### config.mk
export PLATFORM = asap7
export DESIGN_NAME = ccc_dyncfg_ctrl
export DESIGN_NICKNAME = d
export VERILOG_FILES = /design/src/rtl/ccc_cfg_pkg.sv /design/src/rtl/ccc_dyncfg_ctrl_lock_filter.sv /design/src/rtl/ccc_dyncfg_ctrl.sv
export SDC_FILE = /design/constraint.sdc
export NUM_CORES = 1
export LEC_CHECK = 0
export BUFFER_PORTS_ARGS = -buffer_cell BUFx2_ASAP7_75t_R
export CAP_MARGIN = 0
export CORE_MARGIN = 1
export CORE_UTILIZATION = 50
export CORNER = TC
export DETAILED_ROUTE_END_ITERATION = 7
export PLACE_DENSITY = 0.83
export SETUP_SLACK_MARGIN = 30.0
export SYNTH_ARGS = -nofsm -noshare
export SYNTH_HDL_FRONTEND = slang
export SYNTH_SLANG_ARGS = --single-unit
### constraint.sdc
# times in ps, capacitances in fF
create_clock -name FAB_CLK -period 440 [get_ports FAB_CLK]
set_input_delay 44 -clock FAB_CLK [delete_from_list [all_inputs] [get_ports FAB_CLK]]
set_output_delay 44 -clock FAB_CLK [all_outputs]
set_load 10 [all_outputs]
### src/rtl/ccc_cfg_pkg.sv
// ---------------------------------------------------------------------------
// ccc_cfg_pkg
// Shared definitions for the CCC dynamic-configuration controller:
//   - ccc_state_e : controller FSM encoding (also exported on the debug port)
//   - CCC_CFG_WIDTH : default length of the CCC dynamic configuration chain
//   - *_OFF / *_W : bit offset and width of each field inside the chain word.
//     Bit 0 of the word is the first bit shifted into the CCC.
// ---------------------------------------------------------------------------
package ccc_cfg_pkg;

  typedef enum logic [2:0] {
    ST_IDLE      = 3'd0,
    ST_SHIFT     = 3'd1,
    ST_UPDATE    = 3'd2,
    ST_WAIT_LOCK = 3'd3,
    ST_READY     = 3'd4
  } ccc_state_e;

  localparam int CCC_CFG_WIDTH = 81;

  // Reference and feedback dividers
  localparam int FINDIV_OFF  = 0;   localparam int FINDIV_W  = 7;
  localparam int FBDIV_OFF   = 7;   localparam int FBDIV_W   = 7;
  // Output dividers for GLA/GLB/GLC
  localparam int OADIV_OFF   = 14;  localparam int OADIV_W   = 5;
  localparam int OBDIV_OFF   = 19;  localparam int OBDIV_W   = 5;
  localparam int OCDIV_OFF   = 24;  localparam int OCDIV_W   = 5;
  // Output source muxes
  localparam int OAMUX_OFF   = 29;  localparam int OAMUX_W   = 3;
  localparam int OBMUX_OFF   = 32;  localparam int OBMUX_W   = 3;
  localparam int OCMUX_OFF   = 35;  localparam int OCMUX_W   = 3;
  // Feedback path select and delay
  localparam int FBSEL_OFF   = 38;  localparam int FBSEL_W   = 2;
  localparam int DLY_OFF     = 40;  localparam int DLY_W     = 5;
  localparam int XDLYSEL_OFF = 45;  localparam int XDLYSEL_W = 1;
  // Per-output PLL bypass (A, B, C)
  localparam int BYPASS_OFF  = 46;  localparam int BYPASS_W  = 3;
  // Bits 49..80 hold output delay taps and reserved bits, passed through as-is.

endpackage

### src/rtl/ccc_dyncfg_ctrl_lock_filter.sv
// ---------------------------------------------------------------------------
// lock_filter
// Brings the asynchronous PLL lock into the FAB_CLK domain and qualifies it.
//   clk_i, rst_i    : block clock, async active-high reset
//   lock_i          : raw PLL lock (asynchronous)
//   clr_i           : holds the stable counter at zero
//   lock_sync_o     : lock after the 2-FF synchronizer
//   lock_drop_o     : synchronized lock will be low on the next cycle
//   lock_stable_o   : lock has been high LOCK_STABLE cycles as of next edge
// ---------------------------------------------------------------------------
module lock_filter #(
  parameter int LOCK_STABLE = 1024
) (
  input  logic clk_i,
  input  logic rst_i,
  input  logic lock_i,
  input  logic clr_i,
  output logic lock_sync_o,
  output logic lock_drop_o,
  output logic lock_stable_o
);

  localparam int CW = $clog2(LOCK_STABLE + 1);

  logic          meta_q;
  logic          sync_q;
  logic [CW-1:0] cnt_q, cnt_d;

  // Saturating count of consecutive synchronized-high cycles.
  always_comb begin
    cnt_d = cnt_q;
    if (clr_i || !sync_q) begin
      cnt_d = '0;
    end else if (cnt_q != CW'(LOCK_STABLE)) begin
      cnt_d = cnt_q + CW'(1);
    end
  end

  always_ff @(posedge clk_i or posedge rst_i) begin
    if (rst_i) begin
      meta_q <= 1'b0;
      sync_q <= 1'b0;
      cnt_q  <= '0;
    end else begin
      meta_q <= lock_i;
      sync_q <= meta_q;
      cnt_q  <= cnt_d;
    end
  end

  assign lock_sync_o = sync_q;
  // The first stage already holds the value sync_q takes next, so decisions
  // registered off it land in the same cycle the synchronized lock changes.
  assign lock_drop_o = ~meta_q;
  // Requiring the next synchronized value to be high makes a loss coinciding
  // with the threshold keep the controller waiting.
  assign lock_stable_o = sync_q && meta_q && (cnt_q >= CW'(LOCK_STABLE - 1));

endmodule

### src/rtl/ccc_dyncfg_ctrl.sv
// ---------------------------------------------------------------------------
// ccc_dyncfg_ctrl
// Reprograms the CCC at run time: captures a configuration word, shifts it
// LSB-first into the CCC chain, strobes update, then waits for a stable PLL
// lock before flagging the clock as ready.
//   FAB_CLK, RESET   : block clock, async active-high reset
//   CFG_REQ/CFG_DATA : request and configuration word
//   CFG_ACK          : one-cycle pulse when CFG_DATA is captured
//   PLL_LOCK         : CCC lock (asynchronous)
//   SCLK/SDIN/SSHIFT/SUPDATE/MODE : CCC dynamic configuration interface
//   BUSY, CLK_READY, CFG_DONE, CFG_ERR : status
//   STATE_DBG        : current FSM state
//
// Handshake: CFG_REQ is a level held by the requester until it sees CFG_ACK.
// A request is accepted only when the controller is IDLE or READY; the word is
// captured on that edge and CFG_ACK is high for exactly the following cycle.
// Requests while BUSY are neither acknowledged nor captured.
// ---------------------------------------------------------------------------
module ccc_dyncfg_ctrl
  import ccc_cfg_pkg::*;
#(
  parameter int CFG_WIDTH    = CCC_CFG_WIDTH,
  parameter int SCLK_DIV     = 4,
  parameter int LOCK_STABLE  = 1024,
  parameter int LOCK_TIMEOUT = 65535
) (
  input  logic                 FAB_CLK,
  input  logic                 RESET,
  input  logic                 CFG_REQ,
  input  logic [CFG_WIDTH-1:0] CFG_DATA,
  output logic                 CFG_ACK,
  input  logic                 PLL_LOCK,
  output logic                 SCLK,
  output logic                 SDIN,
  output logic                 SSHIFT,
  output logic                 SUPDATE,
  output logic                 MODE,
  output logic                 BUSY,
  output logic                 CLK_READY,
  output logic                 CFG_DONE,
  output logic                 CFG_ERR,
  output ccc_state_e           STATE_DBG
);

  localparam int BIT_W = $clog2(CFG_WIDTH + 1);
  localparam int PH_W  = $clog2(2 * SCLK_DIV + 1);
  localparam int TMO_W = $clog2(LOCK_TIMEOUT + 1);

  ccc_state_e           state_q, state_d;
  logic [PH_W-1:0]      phase_q, phase_d;
  logic [BIT_W-1:0]     bit_q, bit_d;
  logic [CFG_WIDTH-1:0] shreg_q, shreg_d;
  logic [TMO_W-1:0]     tmo_q, tmo_d;
  logic sclk_q, sclk_d, sdin_q, sdin_d, sshift_q, sshift_d, supdate_q, supdate_d;
  logic mode_q, mode_d, busy_q, busy_d, rdy_q, rdy_d;
  logic ack_q, ack_d, done_q, done_d, err_q, err_d;

  logic lock_sync, lock_drop, lock_stable, lock_fall, stb_clr;

  // The stable count only means something while waiting for lock.
  assign stb_clr = (state_q != ST_WAIT_LOCK);

  lock_filter #(
    .LOCK_STABLE(LOCK_STABLE)
  ) u_lock_filter (
    .clk_i        (FAB_CLK),
    .rst_i        (RESET),
    .lock_i       (PLL_LOCK),
    .clr_i        (stb_clr),
    .lock_sync_o  (lock_sync),
    .lock_drop_o  (lock_drop),
    .lock_stable_o(lock_stable)
  );

  assign lock_fall = lock_sync & lock_drop;

  always_comb begin
    state_d   = state_q;
    phase_d   = phase_q;
    bit_d     = bit_q;
    shreg_d   = shreg_q;
    tmo_d     = tmo_q;
    sclk_d    = sclk_q;
    sdin_d    = sdin_q;
    sshift_d  = sshift_q;
    supdate_d = supdate_q;
    mode_d    = mode_q;
    ack_d     = 1'b0;
    done_d    = 1'b0;
    err_d     = 1'b0;

    unique case (state_q)
      ST_IDLE, ST_READY: begin
        // A request beats a simultaneous lock loss in READY.
        if (CFG_REQ) begin
          state_d   = ST_SHIFT;
          ack_d     = 1'b1;
          sdin_d    = CFG_DATA[0];
          shreg_d   = {1'b0, CFG_DATA[CFG_WIDTH-1:1]};
          sclk_d    = 1'b0;
          sshift_d  = 1'b1;
          mode_d    = 1'b1;
          phase_d   = '0;
          bit_d     = '0;
        end else if (state_q == ST_READY && lock_fall) begin
          state_d = ST_WAIT_LOCK;
          tmo_d   = '0;
        end
      end

      ST_SHIFT: begin
        // Each bit: SCLK low for SCLK_DIV cycles, then high for SCLK_DIV.
        // SDIN only moves when SCLK drops, so it is settled at the rise.
        if (phase_q == PH_W'(SCLK_DIV - 1)) begin
          phase_d = '0;
          if (!sclk_q) begin
            sclk_d = 1'b1;
          end else begin
            bit_d  = bit_q + BIT_W'(1);
            sclk_d = 1'b0;
            if (bit_d == BIT_W'(CFG_WIDTH)) begin
              state_d   = ST_UPDATE;
              sshift_d  = 1'b0;
              supdate_d = 1'b1;
            end else begin
              sdin_d  = shreg_q[0];
              shreg_d = {1'b0, shreg_q[CFG_WIDTH-1:1]};
            end
          end
        end else begin
          phase_d = phase_q + PH_W'(1);
        end
      end

      ST_UPDATE: begin
        if (phase_q == PH_W'(2 * SCLK_DIV - 1)) begin
          phase_d   = '0;
          supdate_d = 1'b0;
          state_d   = ST_WAIT_LOCK;
          tmo_d     = '0;
        end else begin
          phase_d = phase_q + PH_W'(1);
        end
      end

      ST_WAIT_LOCK: begin
        if (lock_stable) begin
          state_d = ST_READY;
          done_d  = 1'b1;
        end else if (tmo_q >= TMO_W'(LOCK_TIMEOUT - 1)) begin
          state_d = ST_IDLE;
          err_d   = 1'b1;
        end else if (tmo_q != TMO_W'(LOCK_TIMEOUT)) begin
          tmo_d = tmo_q + TMO_W'(1);
        end
      end

      default: state_d = ST_IDLE;
    endcase

    busy_d = (state_d != ST_IDLE) && (state_d != ST_READY);
    rdy_d  = (state_d == ST_READY);
  end

  always_ff @(posedge FAB_CLK or posedge RESET) begin
    if (RESET) begin
      state_q   <= ST_IDLE;
      phase_q   <= '0;
      bit_q     <= '0;
      shreg_q   <= '0;
      tmo_q     <= '0;
      sclk_q    <= 1'b0;
      sdin_q    <= 1'b0;
      sshift_q  <= 1'b0;
      supdate_q <= 1'b0;
      mode_q    <= 1'b0;
      busy_q    <= 1'b0;
      rdy_q     <= 1'b0;
      ack_q     <= 1'b0;
      done_q    <= 1'b0;
      err_q     <= 1'b0;
    end else begin
      state_q   <= state_d;
      phase_q   <= phase_d;
      bit_q     <= bit_d;
      shreg_q   <= shreg_d;
      tmo_q     <= tmo_d;
      sclk_q    <= sclk_d;
      sdin_q    <= sdin_d;
      sshift_q  <= sshift_d;
      supdate_q <= supdate_d;
      mode_q    <= mode_d;
      busy_q    <= busy_d;
      rdy_q     <= rdy_d;
      ack_q     <= ack_d;
      done_q    <= done_d;
      err_q     <= err_d;
    end
  end

  assign SCLK      = sclk_q;
  assign SDIN      = sdin_q;
  assign SSHIFT    = sshift_q;
  assign SUPDATE   = supdate_q;
  assign MODE      = mode_q;
  assign BUSY      = busy_q;
  assign CLK_READY = rdy_q;
  assign CFG_ACK   = ack_q;
  assign CFG_DONE  = done_q;
  assign CFG_ERR   = err_q;
  assign STATE_DBG = state_q;

endmodule

Yosys cells after proc, flatten, opt, wreduce, memory -nomap -nowiden
Cells that the tools add are included.
W data, S select, Z words.

storage, ports and cells
  memories = 0
  output and inout port bits = 13
  ROM bits = 0
  latch bits = 0
  bits in writable memories = 0
  register bits after elaboration = 134
  logic and storage cells = 128

operators by class
  $lt $le $gt $ge = 2
  div/mod/pow operators = 0
  equal/unequal tests = 23
  bitwise logic cells = 2
  mux-type cells = 57
  multipliers = 0
  reductions and logical operators = 22
  shift operators = 0
  $add $sub $neg = 4

operators with widths
  kind                     count
  $mux W81                 4
  $pmux W81 S2             1
  $mux W16                 6
  $pmux W16 S3             1
  $mux W3                  8
  $mux W1                  22
  $mux W11                 2
  $ne A2 B2 Y1 const B     11
  $mux W7                  3
  $add A16 B1 Y16 const B  1
  $ge A16 B16 Y1 const B   1
  $ne A16 B16 Y1 const B   1
  $reduce_and A5 Y1        3
  $pmux W7 S2              1
  $mux W4                  3
  $pmux W3 S4              1
  $pmux W4 S3              1
  $add A11 B1 Y11 const B  1
  $ge A11 B10 Y1 const B   1
  $ne A11 B11 Y1 const B   1
  $reduce_bool A3 Y1       3
  $pmux W1 S2              4
  $add A7 B1 Y7 const B    1
  $eq A7 B7 Y1 const B     1
  other kinds (20)         28

Depth between registers and ports, before layout
Gate-level depths: netlist of run 1.

  word-level depth = 8
  depth in mapped cells = 8

By module
From an unflattened synthesis of run 1, not the netlist that was laid out.

unflattened totals
  cell total of the unflattened synthesis = 739
  area total of the unflattened synthesis = 108.840 um^2

modules (own cells, without submodules)
  module           seq. area each (um^2)  times used  cells each  area an instance (um^2)
  ccc_dyncfg_ctrl  45.111                 1           680         98.896
  lock_filter      4.928                  1           59          9.944

Least setup slack after synthesis of run 1
OpenSTA, ideal clock, no wires.

  path kind = flip-flop to flip-flop
  from = reg state_q[0], in the netlist STATE_DBG[0]
  to = reg tmo_q[1]
  path slack = 117.6 ps
  stages on the path, launching flop included = 7
  path buffers = 1
  arrival time = 300.9 ps
  required time = 418.6 ps
  library setup time = 21.4 ps
  period minus slack after synthesis = 322.4 ps
  path through = DFFASRHQNx1 BUFx2 INVx1 AND3x1 AO22x1 AND3x1 AO221x1

on the way
  longest elaborated chain between the ends = 4
  elaborated cells between the ends (all ways) = 15

RTL lines
  item                                                                 line                                           RTL
  from (decl)                                                          ccc_dyncfg_ctrl.sv:49                          ccc_state_e state_q, state_d;
  from (signal assigned)                                               ccc_dyncfg_ctrl.sv:183                         state_q <= state_d;
  $eq A3 B3 Y1 or $logic_not A3 Y1 (tied branches)                     ccc_dyncfg_ctrl.sv:92, ccc_dyncfg_ctrl.sv:105
  $reduce_or A2 Y1 or $logic_and A1 B1 Y1 (tied branches)              ccc_dyncfg_ctrl.sv:92, ccc_dyncfg_ctrl.sv:105
  $ne A2 B2 Y1 (no source line) or $reduce_bool A3 Y1 (tied branches)  n/a
  $reduce_and A7 Y1 (no source line)                                   n/a
  to (signal assigned)                                                 ccc_dyncfg_ctrl.sv:187                         tmo_q <= tmo_d;
  to (decl)                                                            ccc_dyncfg_ctrl.sv:53                          logic [TMO_W-1:0] tmo_q, tmo_d;

Parallel ways exist; a longest one is shown, timed or not.
A chain may end at the register's enable or synchronous reset.

==> run summary, run 1 <==
The count of buffers from port buffering is slightly below 100. The net count of the finished layout is roughly 1000. The static leakage power came out at 0.0893 uW. The share of the clock period used by the worst path after layout came out at ~93%.

The sum of M3 wire segment lengths after detailed routing is ~1000 um. The share of the Yosys chip area taken by registers is a little under half. The number of endpoints with negative hold slack in the final report came to 0. The total grt overflow is 0.

The number of remaining DRC errors came out at 0. The post-CTS clock slew at the launch and capture registers of the worst setup and hold paths came out at roughly 15 ps. The upper clock frequency limit came out at around 2400 MHz. The count of pins on the block boundary is 98.

The post-detailed-route count of antenna-violating nets is 0. The total power density per cell area came out at 12400 nW/um^2. The number of global-route vias before repair was between 7000 and 8000. Clock tree synthesis selected as its root buffer the cell BUFx4_ASAP7_75t_R.

The flop and latch count out of synthesis is 132. The pin count of the biggest net entering global routing is 92. In this run the core area contains 54 standard-cell rows. The wire length of the first global-routing pass came out at between 3000 and 4000 um. The largest buffer count on any clock path is 2.

On the critical path, the stage with the largest delay is an instance of DFFASRHQNx1_ASAP7_75t_R. Setup repair after global routing left no endpoint under its margin. The worst min-delay path class is input port to register. The post-synthesis cell type count is 34.

The detailed-routing wirelength on M2 is 726 um. The post-route total power is between 1500 and 2000 uW. The area share of the leading cell type in the synthesized netlist came out at a little under half. The depth of the CTS H-tree came out at 4. The worst setup path is captured at a register.

The routed design could run at a clock period as short as slightly above 400 ps. The kind of start point of the critical path is a register. The final-layout fill cell count is 1041. STA puts the critical path data required time at between 500 and 600 ps. The worst endpoint data arrival time is 472 ps.

Counting flops with an async set or reset pin after synthesis yields a share of 100%. Once the floorplan was initialized, standard cells occupied between 50% and 60% of the core. In the final layout, the share of cells above drive strength 1 is around 28%. Across the run, the number of max-cap violations was 0. The overall routed net length is about 2000 um. The setup-violating endpoint count in the final report is 0. The number of synthesis warnings came out at 1. For the pin with the worst max-slew slack, the measured transition is roughly 240 ps. For the worst-skew pair, the clock arrives at the later sink with an insertion delay of between 80 and 90 ps. The utilization of the core after routing is between 50% and 60%. For this block, the via count after detailed routing is roughly 7700. The die span in x is approximately 17 um. The worst clock skew is 5.70 ps. In the synthesized netlist the dominant register cell turns out to be DFFASRHQNx1_ASAP7_75t_R.

Global routing used under 10% of the available tracks. The worst path buffer plus inverter count came out at 2. The HPWL after detailed placement came out at between 1000 and 1500 um. The run finished with clean final reports. Synthesis handed over a netlist of about 750 instances. The largest fanout on the critical path came out at a little over 80. The standard cell core area is 213 um^2.

The cell accounting for the most synthesized area is DFFASRHQNx1_ASAP7_75t_R. The average wire length per cell after detail routing is 1.87 um. The worst slew margin relative to its limit is between 20% and 30%. The mean post-synth cell area is around 0.14 um^2. TritonCTS built the clock tree. The final number of max-transition violations is 0.

The top cell types in the final layout, fill and taps aside, are DFFASRHQNx1_ASAP7_75t_R (132), TIEHIx1_ASAP7_75t_R (132), BUFx2_ASAP7_75t_R (107), NAND2x1_ASAP7_75t_R (90), OR2x2_ASAP7_75t_R (89). The routed length on M4 came out at ~220 um. The number of clock buffers added by TritonCTS is 17. The category of cells accounting for the largest share of critical-path delay is simple AND/OR/NAND/NOR gates. The violation count after the first detailed-routing iteration came out at approximately 230. Traced cell by cell, the critical path runs through INVx2 -> OR3x1 -> OR2x2 -> NAND2x1 -> BUFx10 -> OA21x2.

The die covers around 280 um^2. VDD sags by at most roughly 3.8 mV. The total clock sinks came out at ~130.

The die is about 17 um tall. The setup path with the least slack is of type register to register. The post-CTS setup-driven buffer insertion count came out at 0. The stage delay of the slowest cell on the critical path came out at just over 80 ps. By area the synthesized netlist is led by DFFASRHQNx1_ASAP7_75t_R (46%), AOI21x1_ASAP7_75t_R (9.0%), AND4x1_ASAP7_75t_R (7.8%). The final antenna diode count is 0.

In this run the cell area of the synthesized design comes to 108 um^2. The routed via count divided by cell count is around 7. The layout-stage area growth over the synthesis result came out at 17.1%. The routability congestion estimate came out at 0.576.

The number of detailed-route iterations in the first pass is 4. The post-route setup TNS is 0 ps.
cells by family (layout without fill, tap and decap cells):
group                     after synthesis  in the layout  synth area share [%]
and+or+nand+nor                       367            367                  31.7
xor gates and xnor gates                2              2                 0.297
other                                   1            132                0.0406
buffers and inverters                 104            194                  5.96
AOI/OAI and AO/OA                     143            143                  15.6
DFF                                   132            132                  46.4
cell type report:
class	count	area [um^2]	area share [%]
clock buffer	22	4.10	3.25
clock inverter	10	0.875	0.693
inverter	49	2.20	1.74
multi-input combinational	512	51.3	40.7
sequential	132	50.0	39.6
tap	108	3.15	2.50
tie	132	5.77	4.57
timing repair buffer	113	8.76	6.94
stage by stage:
step	hold WS, ps	worst slack, ps	cells	area (um^2)
after global routing	1.81	38.7	1078	126
after CTS	2.66	68.7	1078	126
after detailed placement	49.6	75.0	1038	121
after global placement	49.5	80.7	1038	121
final	4.61	29.7	1078	126
after floorplan	33.6	40.2	880	114
cells in the mapped netlist, types with 2 or more instances:
library cell and number:
OAI22x1_ASAP7_75t_R 2, DFFASRHQNx1_ASAP7_75t_R 132, AND2x2_ASAP7_75t_R 15, OAI21x1_ASAP7_75t_R 8, INVx2_ASAP7_75t_R 2, AOI21x1_ASAP7_75t_R 83, OA211x2_ASAP7_75t_R 2, AO22x1_ASAP7_75t_R 6
NOR2x1_ASAP7_75t_R 18, OR3x1_ASAP7_75t_R 13, OR2x2_ASAP7_75t_R 89, BUFx6f_ASAP7_75t_R 2, OA22x2_ASAP7_75t_R 3, AO32x1_ASAP7_75t_R 9, AND4x1_ASAP7_75t_R 82, OR5x1_ASAP7_75t_R 7
AND3x1_ASAP7_75t_R 22, BUFx3_ASAP7_75t_R 7, OA21x2_ASAP7_75t_R 10, AND5x1_ASAP7_75t_R 4, OR4x1_ASAP7_75t_R 26, NAND2x1_ASAP7_75t_R 90, AO31x2_ASAP7_75t_R 2, INVx1_ASAP7_75t_R 47
BUFx2_ASAP7_75t_R 46, AO21x1_ASAP7_75t_R 14
worst reg2reg max path, stage by stage, from the launching register on:
cell                     delay (ps)
DFFASRHQNx1_ASAP7_75t_R          82
INVx2_ASAP7_75t_R                25
OR3x1_ASAP7_75t_R                47
OR2x2_ASAP7_75t_R                58
NAND2x1_ASAP7_75t_R              30
BUFx10_ASAP7_75t_R               39
OA21x2_ASAP7_75t_R              109
layer usage:
metal / global-route usage (%) / share of wire, %
M7: 0 / 0
M6: 0 / 0
M5: 2.26 / 2.9
M4: 2.79 / 11
M3: 17.4 / 50
M2: 21.2 / 36
registers in the layout, indices dropped and copies added (netlist names), 2 cells and up:
register and count:
tmo_q 16, bit_q 7, phase_q 4, u_lock_filter.cnt_q 11
shreg_q 80, STATE_DBG 2
path summary, 6_finish.rpt:
| check | startpoint | endpoint | slack, ps | cells after the start |
|---|---|---|---|---|
| hold / removal | CFG_REQ | CLK_READY | 5 | 3 |
| setup reg to reg | CLK_READY | shreg_q[77] | 30 | 6 |
| max in group asynchronous | RESET | shreg_q[21] | 310 | 5 |
| setup / recovery | CLK_READY | shreg_q[77] | 30 | 6 |
| min in group asynchronous | RESET | shreg_q[52] | 8 | 4 |
| hold reg to reg | shreg_q[29] | shreg_q[29] | 56 | 1 |
report_power, final:
part / switching (uW) / internal [uW] / leakage (uW)
Sequential: 92.6 / 498 / 0.0232
Combinational: 324 / 299 / 0.0590
Clock: 148 / 200 / 0.00704
what timing repair did:
action | 4_1_cts | 5_1_grt
hold endpoints to repair | 26 | 0
hold buffers | 8 | 0
resized for setup | 0 | 0
Power figures use the tool's default switching activity.
==> run 2: changes to the inputs <==
--- a/config.mk
+++ b/config.mk
@@ -5,13 +5,14 @@
 export SDC_FILE = /design/constraint.sdc
 export NUM_CORES = 1
 export LEC_CHECK = 0
+export ABC_AREA = 1
 export BUFFER_PORTS_ARGS = -buffer_cell BUFx2_ASAP7_75t_R
 export CAP_MARGIN = 0
 export CORE_MARGIN = 1
 export CORE_UTILIZATION = 50
 export CORNER = TC
 export DETAILED_ROUTE_END_ITERATION = 7
-export PLACE_DENSITY = 0.83
+export PLACE_DENSITY = 0.82
 export SETUP_SLACK_MARGIN = 30.0
 export SYNTH_ARGS = -nofsm -noshare
 export SYNTH_HDL_FRONTEND = slang
==> run summary, run 2 <==
Status: complete, but fails checks (was finished, final reports clean). The final reports fail on slew limit. The hold buffer count at cts is 86 (was 8).

The number of buffers created by CTS is 17 (unchanged). Commonest cells after routing, fill and taps aside: NAND2x1_ASAP7_75t_R (201), BUFx2_ASAP7_75t_R (186), INVx1_ASAP7_75t_R (143), DFFASRHQNx1_ASAP7_75t_R (132), TIEHIx1_ASAP7_75t_R (132) (was DFFASRHQNx1_ASAP7_75t_R (132), TIEHIx1_ASAP7_75t_R (132), BUFx2_ASAP7_75t_R (107), NAND2x1_ASAP7_75t_R (90), OR2x2_ASAP7_75t_R (89)). The average wire length per cell after detail routing came out at 1.73 um (was 1.87 um).

The worst min-delay path class is input port to register (unchanged). The total power density per cell area is 4340 nW/um^2 (was 12400 nW/um^2). The overall die height is 17.7 um (was 16.7 um). The die span in x was 17.7 um (was 16.7 um). The share of cells above drive strength 1 is 27.1% (was 28.2%). The final antenna diode count came out at 0 (unchanged). The initial core utilization is 51.4% (was 50.5%). The worst slew margin relative to its limit came to -35.5% (was 24.1%).

The clock period minus worst slack is 391 ps (was 410 ps). The overall track demand over capacity in global routing came out at 9.37% (was 8.86%). The number of flip-flops in the largest register is 80 (unchanged). The routed length on M4 is 223 um (was 222 um). The post-CTS setup-driven buffer insertion count was 0 (unchanged).

Cell types occupying the most area after synthesis: DFFASRHQNx1_ASAP7_75t_R (40%), NAND2x1_ASAP7_75t_R (14%), OAI21x1_ASAP7_75t_R (11%) (was DFFASRHQNx1_ASAP7_75t_R (46%), AOI21x1_ASAP7_75t_R (9.0%), AND4x1_ASAP7_75t_R (7.8%)). Registers with the most flip-flops: shreg_q x80, tmo_q x16, u_lock_filter.cnt_q x11 (unchanged). The total grt overflow is 0 (unchanged). The clock latency reported for the late side of the worst-skew pair came out at 84 ps (about the same). The overall routed net length came out at 2400 um (was 2020 um).

The net count of the finished layout came out at 1349 (was 1042). Most frequent cells after synthesis: NAND2x1_ASAP7_75t_R (201), INVx1_ASAP7_75t_R (145), DFFASRHQNx1_ASAP7_75t_R (132) (was DFFASRHQNx1_ASAP7_75t_R (132), NAND2x1_ASAP7_75t_R (90), OR2x2_ASAP7_75t_R (89)). The element type at the critical path end is a register (unchanged). The final number of max-transition violations is 49 (was 0).

The kind of start point of the critical path is a register (unchanged). The most common flop cell mapped by yosys was DFFASRHQNx1_ASAP7_75t_R (unchanged). The stage delay of the slowest cell on the critical path was 83 ps (was 82 ps). The standard cell core area is 241 um^2 (was 213 um^2). The max-capacitance violation count is 0 (unchanged). The largest fanout on the critical path came out at 89 (was 81). The utilization of the core after routing is 61.2% (was 59.1%). The worst voltage drop across the vdd grid came out at 2.28 mV (was 3.75 mV). The count of buffers from port buffering came out at 97 (unchanged).

The classification of the worst setup path is register to register (unchanged). The cell count after placement came out at 1271 (was 1038). The total clock sinks is 132 (unchanged). The number of global-route vias before repair is 8544 (was 7088). Unrepaired setup endpoints after global routing: false (unchanged). The layout-stage area growth over the synthesis result is 19.1% (was 17.1%).

The sum of M3 wire segment lengths after detailed routing is 1210 um (was 1010 um). The post-route setup TNS is 0 ps (unchanged). The TritonCTS clock tree was done (unchanged). The total number of placement rows is 57 (was 54).

The setup-violating endpoint count in the final report came out at 0 (unchanged). The post-synthesis instance total came out at 968 (was 749). The async set-reset flop share out of synthesis was 100% (unchanged). The number of endpoints with negative hold slack in the final report came out at 0 (unchanged). The flop and latch count out of synthesis came out at 132 (unchanged).

The slew at the pin closest to its max-slew limit is 434 ps (was 243 ps). The number of synthesis warnings came to 1 (unchanged). The number of detailed-route iterations in the first pass is 4 (unchanged). The worst endpoint data arrival time came out at 466 ps (was 472 ps).

The most repeated cell in the gate-level netlist after synthesis is NAND2x1_ASAP7_75t_R (was DFFASRHQNx1_ASAP7_75t_R). The library cell used most frequently in the layout, excluding fill and tap cells, is NAND2x1_ASAP7_75t_R. The number of remaining DRC errors came to 0 (unchanged). The routability congestion estimate is 0.533 (was 0.576). Critical path cell sequence: NAND2x2 -> NOR2x2 -> BUFx10 -> OAI21x1 -> NAND2x1 (was INVx2 -> OR3x1 -> OR2x2 -> NAND2x1 -> BUFx10 -> OA21x2). The total vias in the final route came to 9020 (was 7713). The worst clock skew is 5.48 ps (was 5.70 ps). The pin count of the biggest net entering global routing is 90 (was 92). The routed via count divided by cell count came out at 6.48 (was 7.15).

The hold slack is 11.3 ps (was 4.61 ps). The portion of the post-synthesis area used by sequential elements came to 40.4% (was 46.4%). The required time at the worst-slack endpoint came out at 515 ps (was 502 ps). The post-synthesis instance area came out at 124 um^2 (was 108 um^2). The post-synthesis cell type count is 32 (was 34).

The post-layout instance count excluding filler cells came out at 1391 (was 1078). The die footprint came to 314 um^2 (was 278 um^2). The upper clock frequency limit is 2560 MHz (was 2440 MHz). The root buffer cell is BUFx4_ASAP7_75t_R (unchanged). The cell accounting for the most synthesized area is DFFASRHQNx1_ASAP7_75t_R (unchanged). The register with the most flip-flops is shreg_q (unchanged).

The cell with the largest stage delay on the worst path is DFFASRHQNx1_ASAP7_75t_R (unchanged). The count of pins on the block boundary was 98 (unchanged). The HPWL after detailed placement came out at 1530 um (was 1360 um). The share of the clock period used by the worst path after layout was 88.9% (was 93.2%). The largest buffer count on any clock path is 2 (unchanged). The area share of the leading cell type in the synthesized netlist was 40.4% (was 46.4%). The depth of the CTS H-tree was 4 (unchanged). The static leakage power is 0.120 uW (was 0.0893 uW). The number of gates resized after CTS is 0 (unchanged).

The post-CTS clock slew at the launch and capture registers of the worst setup and hold paths is 16 ps (was 15 ps). The violation count after the first detailed-routing iteration is 211 (was 226). The mean post-synth cell area came out at 0.128 um^2 (was 0.144 um^2). The detailed-routing wirelength on M2 was 892 um (was 726 um). The post-detailed-route count of antenna-violating nets is 0 (unchanged). The wire length of the first global-routing pass is 3980 um (was 3320 um).
-- run 2: changes by cell type in the layout (fill, tap and decap cells not counted), sizes merged, moves of 82 or more --
cell,change
OR2,-89
BUF,+87
NAND2,+112
OAI21,+114
INV,+99
AO21,+82
-- run 2: critical path: cells and delay by family (launching register included) --
family / cells / cell delay [ps]
flip-flops: 1 / 83
AND/OR/NAND/NOR: 3 / 69
AO/OA/AOI/OAI: 1 / 60
buffers and inverters: 1 / 36
-- run 2: cell type report --
class / count / area (um^2)
Inverter: 149 / 6.65
Sequential cell: 132 / 50.0
Fill cell: 1209 / 93.6
Tap cell: 114 / 3.32
Clock inverter: 9 / 0.787
Timing Repair Buffer: 199 / 15.2
Clock buffer: 23 / 4.43
Multi-Input combinational cell: 633 / 61.1
Tie cell: 132 / 5.77
-- run 2: routing by layer --
metal	GRT usage, %	up-vias	part of all wire, %
M1	-	3478	-
M2	22.2	4912	37
M3	18.9	548	50
M4	2.04	82	9.3
M5	2.71	0	3.2
M6	0	0	0
M7	0	-	0
-- run 2: worst paths after layout --
| path | startpoint | depth (start not counted) | to | slack, ps |
|---|---|---|---|---|
| setup / recovery | STATE_DBG[1] | 5 | shreg_q[36] | 49 |
| hold / removal | PLL_LOCK | 4 | u_lock_filter.meta_q | 11 |
| setup reg to reg | STATE_DBG[1] | 5 | shreg_q[36] | 49 |
| hold reg to reg | MODE | 1 | MODE | 56 |
| max in group asynchronous | RESET | 5 | shreg_q[15] | 291 |
| min in group asynchronous | RESET | 4 | tmo_q[8] | 15 |
-- run 2: through the flow --
stage	worst slack [ps]	total power [uW]	area, um^2
final	48.9	640	147
after global routing	53.4	658	147
after detailed placement	72.7	264	136
after floorplan	40.2	247	130
after CTS	77.2	642	147
after global placement	81.9	264	136
-- run 2: where the power goes --
| part | total, uW | switching (uW) | leakage [uW] | internal [uW] |
|---|---|---|---|---|
| registers | 209 | 2.20 | 0.0194 | 207 |
| clock network | 367 | 151 | 0.00749 | 216 |
| logic | 64.2 | 33.9 | 0.0931 | 30.2 |
| total | 640 | 188 | 0.120 | 453 |
-- run 2: cells by family (layout without fill, tap and decap cells) --
family / after synthesis / count (layout) / synth area share [%]
buffers and inverters: 202 / 380 / 10.1
DFF: 132 / 132 / 40.4
xor gates and xnor gates: 2 / 2 / 0.259
AOI/OAI and AO/OA: 251 / 251 / 21.3
and+or+nand+nor: 380 / 380 / 27.9
other: 1 / 132 / 0.0353
==> run 3: changes to the inputs <==
--- a/config.mk
+++ b/config.mk
@@ -8,7 +8,7 @@
 export ABC_AREA = 1
 export BUFFER_PORTS_ARGS = -buffer_cell BUFx2_ASAP7_75t_R
 export CAP_MARGIN = 0
-export CORE_MARGIN = 1
+export CORE_MARGIN = 2
 export CORE_UTILIZATION = 50
 export CORNER = TC
 export DETAILED_ROUTE_END_ITERATION = 7
==> run summary, run 3 (synthesized netlist as in run 2, its figures left out) <==
Status: complete, but fails checks (unchanged). Violations in the final reports: hold timing, slew limit (was slew limit). The largest buffer count on any clock path is 2 (unchanged). The most common library cell in the layout ignoring fill and taps is NAND2x1_ASAP7_75t_R (unchanged). The post-CTS clock slew at the launch and capture registers of the worst setup and hold paths came out at 16 ps (about the same). The final antenna diode count came out at 0 (unchanged). Registers with the most flip-flops: shreg_q x80, tmo_q x16, u_lock_filter.cnt_q x11 (unchanged). The required time at the worst-slack endpoint came out at 503 ps (was 515 ps). The clock period minus worst slack came to 386 ps (was 391 ps). The worst clock skew came to 8.01 ps (was 5.48 ps). The share of cells above drive strength 1 is 27.0% (was 27.1%). The initial core utilization came out at 51.4% (unchanged). The upper clock frequency limit came out at 2590 MHz (was 2560 MHz). The worst slew margin relative to its limit came out at -4.28% (was -35.5%). The hold slack was -5.28 ps (was 11.3 ps).

The die footprint is 389 um^2 (was 314 um^2). The standard cell core area is 241 um^2 (unchanged). The total grt overflow came out at 0 (unchanged). The net count of the finished layout was 1348 (was 1349). The register with the most flip-flops is shreg_q (unchanged).

The average wire length per cell after detail routing is 1.77 um (was 1.73 um). The classification of the worst setup path was register to register (unchanged). The HPWL after detailed placement is 1600 um (was 1530 um). The routed via count divided by cell count came out at 6.47 (was 6.48). The final number of max-transition violations came out at 66 (was 49). The post-placement setup slack came out at 63.5 ps (was 72.7 ps). The detailed-routing wirelength on M2 came out at 918 um (was 892 um). The max-capacitance violation count is 0 (unchanged). The violation count after the first detailed-routing iteration came out at 218 (was 211).

The number of endpoints with negative hold slack in the final report came to 2 (was 0). The overall routed net length is 2460 um (was 2400 um). The share of the clock period used by the worst path after layout is 87.7% (was 88.9%). The die span in x came out at 19.7 um (was 17.7 um). The total power density per cell area came to 4430 nW/um^2 (was 4340 nW/um^2). The clock latency reported for the late side of the worst-skew pair came to 87 ps (was 84 ps). The total clock sinks is 132 (unchanged). The static leakage power came out at 0.120 uW (about the same).

The number of remaining DRC errors is 0 (unchanged). The count of pins on the block boundary came out at 98 (unchanged). The number of flip-flops in the largest register is 80 (unchanged).

The overall track demand over capacity in global routing was 7.72% (was 9.37%). The depth of the worst register-to-register path is 9 (was 5). The number of detailed-route iterations in the first pass came out at 4 (unchanged). The total number of placement rows is 57 (unchanged). The depth of the CTS H-tree came out at 4 (unchanged).

The overall die height is 19.7 um (was 17.7 um). The root buffer cell is BUFx4_ASAP7_75t_R (unchanged). The setup-violating endpoint count in the final report came out at 0 (unchanged).

The routability congestion estimate was 0.549 (was 0.533). The kind of start point of the critical path was a register (unchanged). The worst min-delay path class is input port to async pin (was input port to register).

The element type at the critical path end was a register (unchanged). Unrepaired setup endpoints after global routing: false (unchanged). The slew at the pin closest to its max-slew limit is 334 ps (was 434 ps).

The count of buffers from port buffering came out at 97 (unchanged). The post-detailed-route count of antenna-violating nets is 0 (unchanged). The layout-stage area growth over the synthesis result was 19.1% (about the same). The total vias in the final route is 8987 (was 9020). The largest fanout on the critical path came out at 51 (was 89). Commonest cells after routing, fill and taps aside: NAND2x1_ASAP7_75t_R (201), BUFx2_ASAP7_75t_R (184), INVx1_ASAP7_75t_R (143), DFFASRHQNx1_ASAP7_75t_R (132), TIEHIx1_ASAP7_75t_R (132) (was NAND2x1_ASAP7_75t_R (201), BUFx2_ASAP7_75t_R (186), INVx1_ASAP7_75t_R (143), DFFASRHQNx1_ASAP7_75t_R (132), TIEHIx1_ASAP7_75t_R (132)). The number of global-route vias before repair came to 8581 (was 8544). The sum of M3 wire segment lengths after detailed routing came out at 1190 um (was 1210 um). The wire length of the first global-routing pass is 4030 um (was 3980 um).

The routed length on M4 came out at 255 um (was 223 um). The worst voltage drop across the vdd grid is 2.28 mV (about the same). The post-route setup TNS came to 0 ps (unchanged).

The worst endpoint data arrival time is 449 ps (was 466 ps). The final worst slack came to 54.2 ps (was 48.9 ps). The TritonCTS clock tree is done (unchanged). The pin count of the biggest net entering global routing came out at 133 (was 90). The number of buffers created by CTS came out at 17 (unchanged).
-- run 3: cell types whose count changed in the layout (fill, tap and decap cells not counted), sizes merged --
cell,before,now
INV,158,157
-- run 3: through the flow --
| stage | std cells | instance area, um^2 | util (%) | total power (uW) | hold slack, ps |
|---|---|---|---|---|---|
| after CTS | 1388 | 147 | 61.1 | 657 | 0.256 |
| after floorplan | 1099 | 130 | - | 247 | 33.6 |
| after detailed placement | 1271 | 136 | 56.3 | 263 | 49.6 |
| final | 1390 | 147 | 61.2 | 654 | -5.28 |
| after global placement | 1271 | 136 | 56.3 | 263 | 49.5 |
| after global routing | 1390 | 147 | 61.2 | 674 | 5.43 |
-- run 3: routing by layer --
layer / track usage, % / vias up / part of all wire [%]
M1: - / 3476 / -
M2: 17.9 / 4900 / 37
M3: 15.2 / 543 / 49
M4: 2.44 / 68 / 10
M5: 2.20 / 0 / 3.6
M6: 0 / 0 / 0
M7: 0 / - / 0
-- run 3: where the power goes --
| part | internal [uW] | switching [uW] | total, uW |
|---|---|---|---|
| clock | 228 | 153 | 381 |
| sequential | 207 | 2.16 | 209 |
| combinational | 29.9 | 33.6 | 63.6 |
| total | 465 | 189 | 654 |
-- run 3: final cells by class --
type                            count  area (um^2)
Tap cell                          114         3.32
Fill cell                        1226         93.6
Timing Repair Buffer              198         15.0
Sequential cell                   132         50.0
Inverter                          149         6.63
Multi-Input combinational cell    633         61.1
Clock inverter                      8        0.729
Tie cell                          132         5.77
Clock buffer                       24         4.71
-- run 3: what timing repair did --
action	CTS	global route
endpoints found under the hold margin	82	2
setup buffers	0	0
resized for setup	0	0
hold buffers	85	2
setup endpoints to repair	0	0
-- run 3: path summary, 6_finish.rpt --
check | start | end | slack, ps
setup / recovery | bit_q[0] | shreg_q[71] | 54
min in group FAB_CLK | CFG_REQ | CLK_READY | 10
hold / removal | RESET | shreg_q[73] | -5
hold reg to reg | MODE | MODE | 57
setup reg to reg | bit_q[0] | shreg_q[71] | 54
max in group asynchronous | RESET | SCLK | 322
-- run 3: worst max-delay path, stage by stage (launching register included) --
cell                     delay (ps)
DFFASRHQNx1_ASAP7_75t_R          81
NOR2x2_ASAP7_75t_R               35
NAND2x1_ASAP7_75t_R              32
NOR2x2_ASAP7_75t_R               22
NOR3x1_ASAP7_75t_R               26
OAI21x1_ASAP7_75t_R              23
AOI21x1_ASAP7_75t_R              24
BUFx6f_ASAP7_75t_R               50
NAND2x1_ASAP7_75t_R              22
NAND2x1_ASAP7_75t_R              15
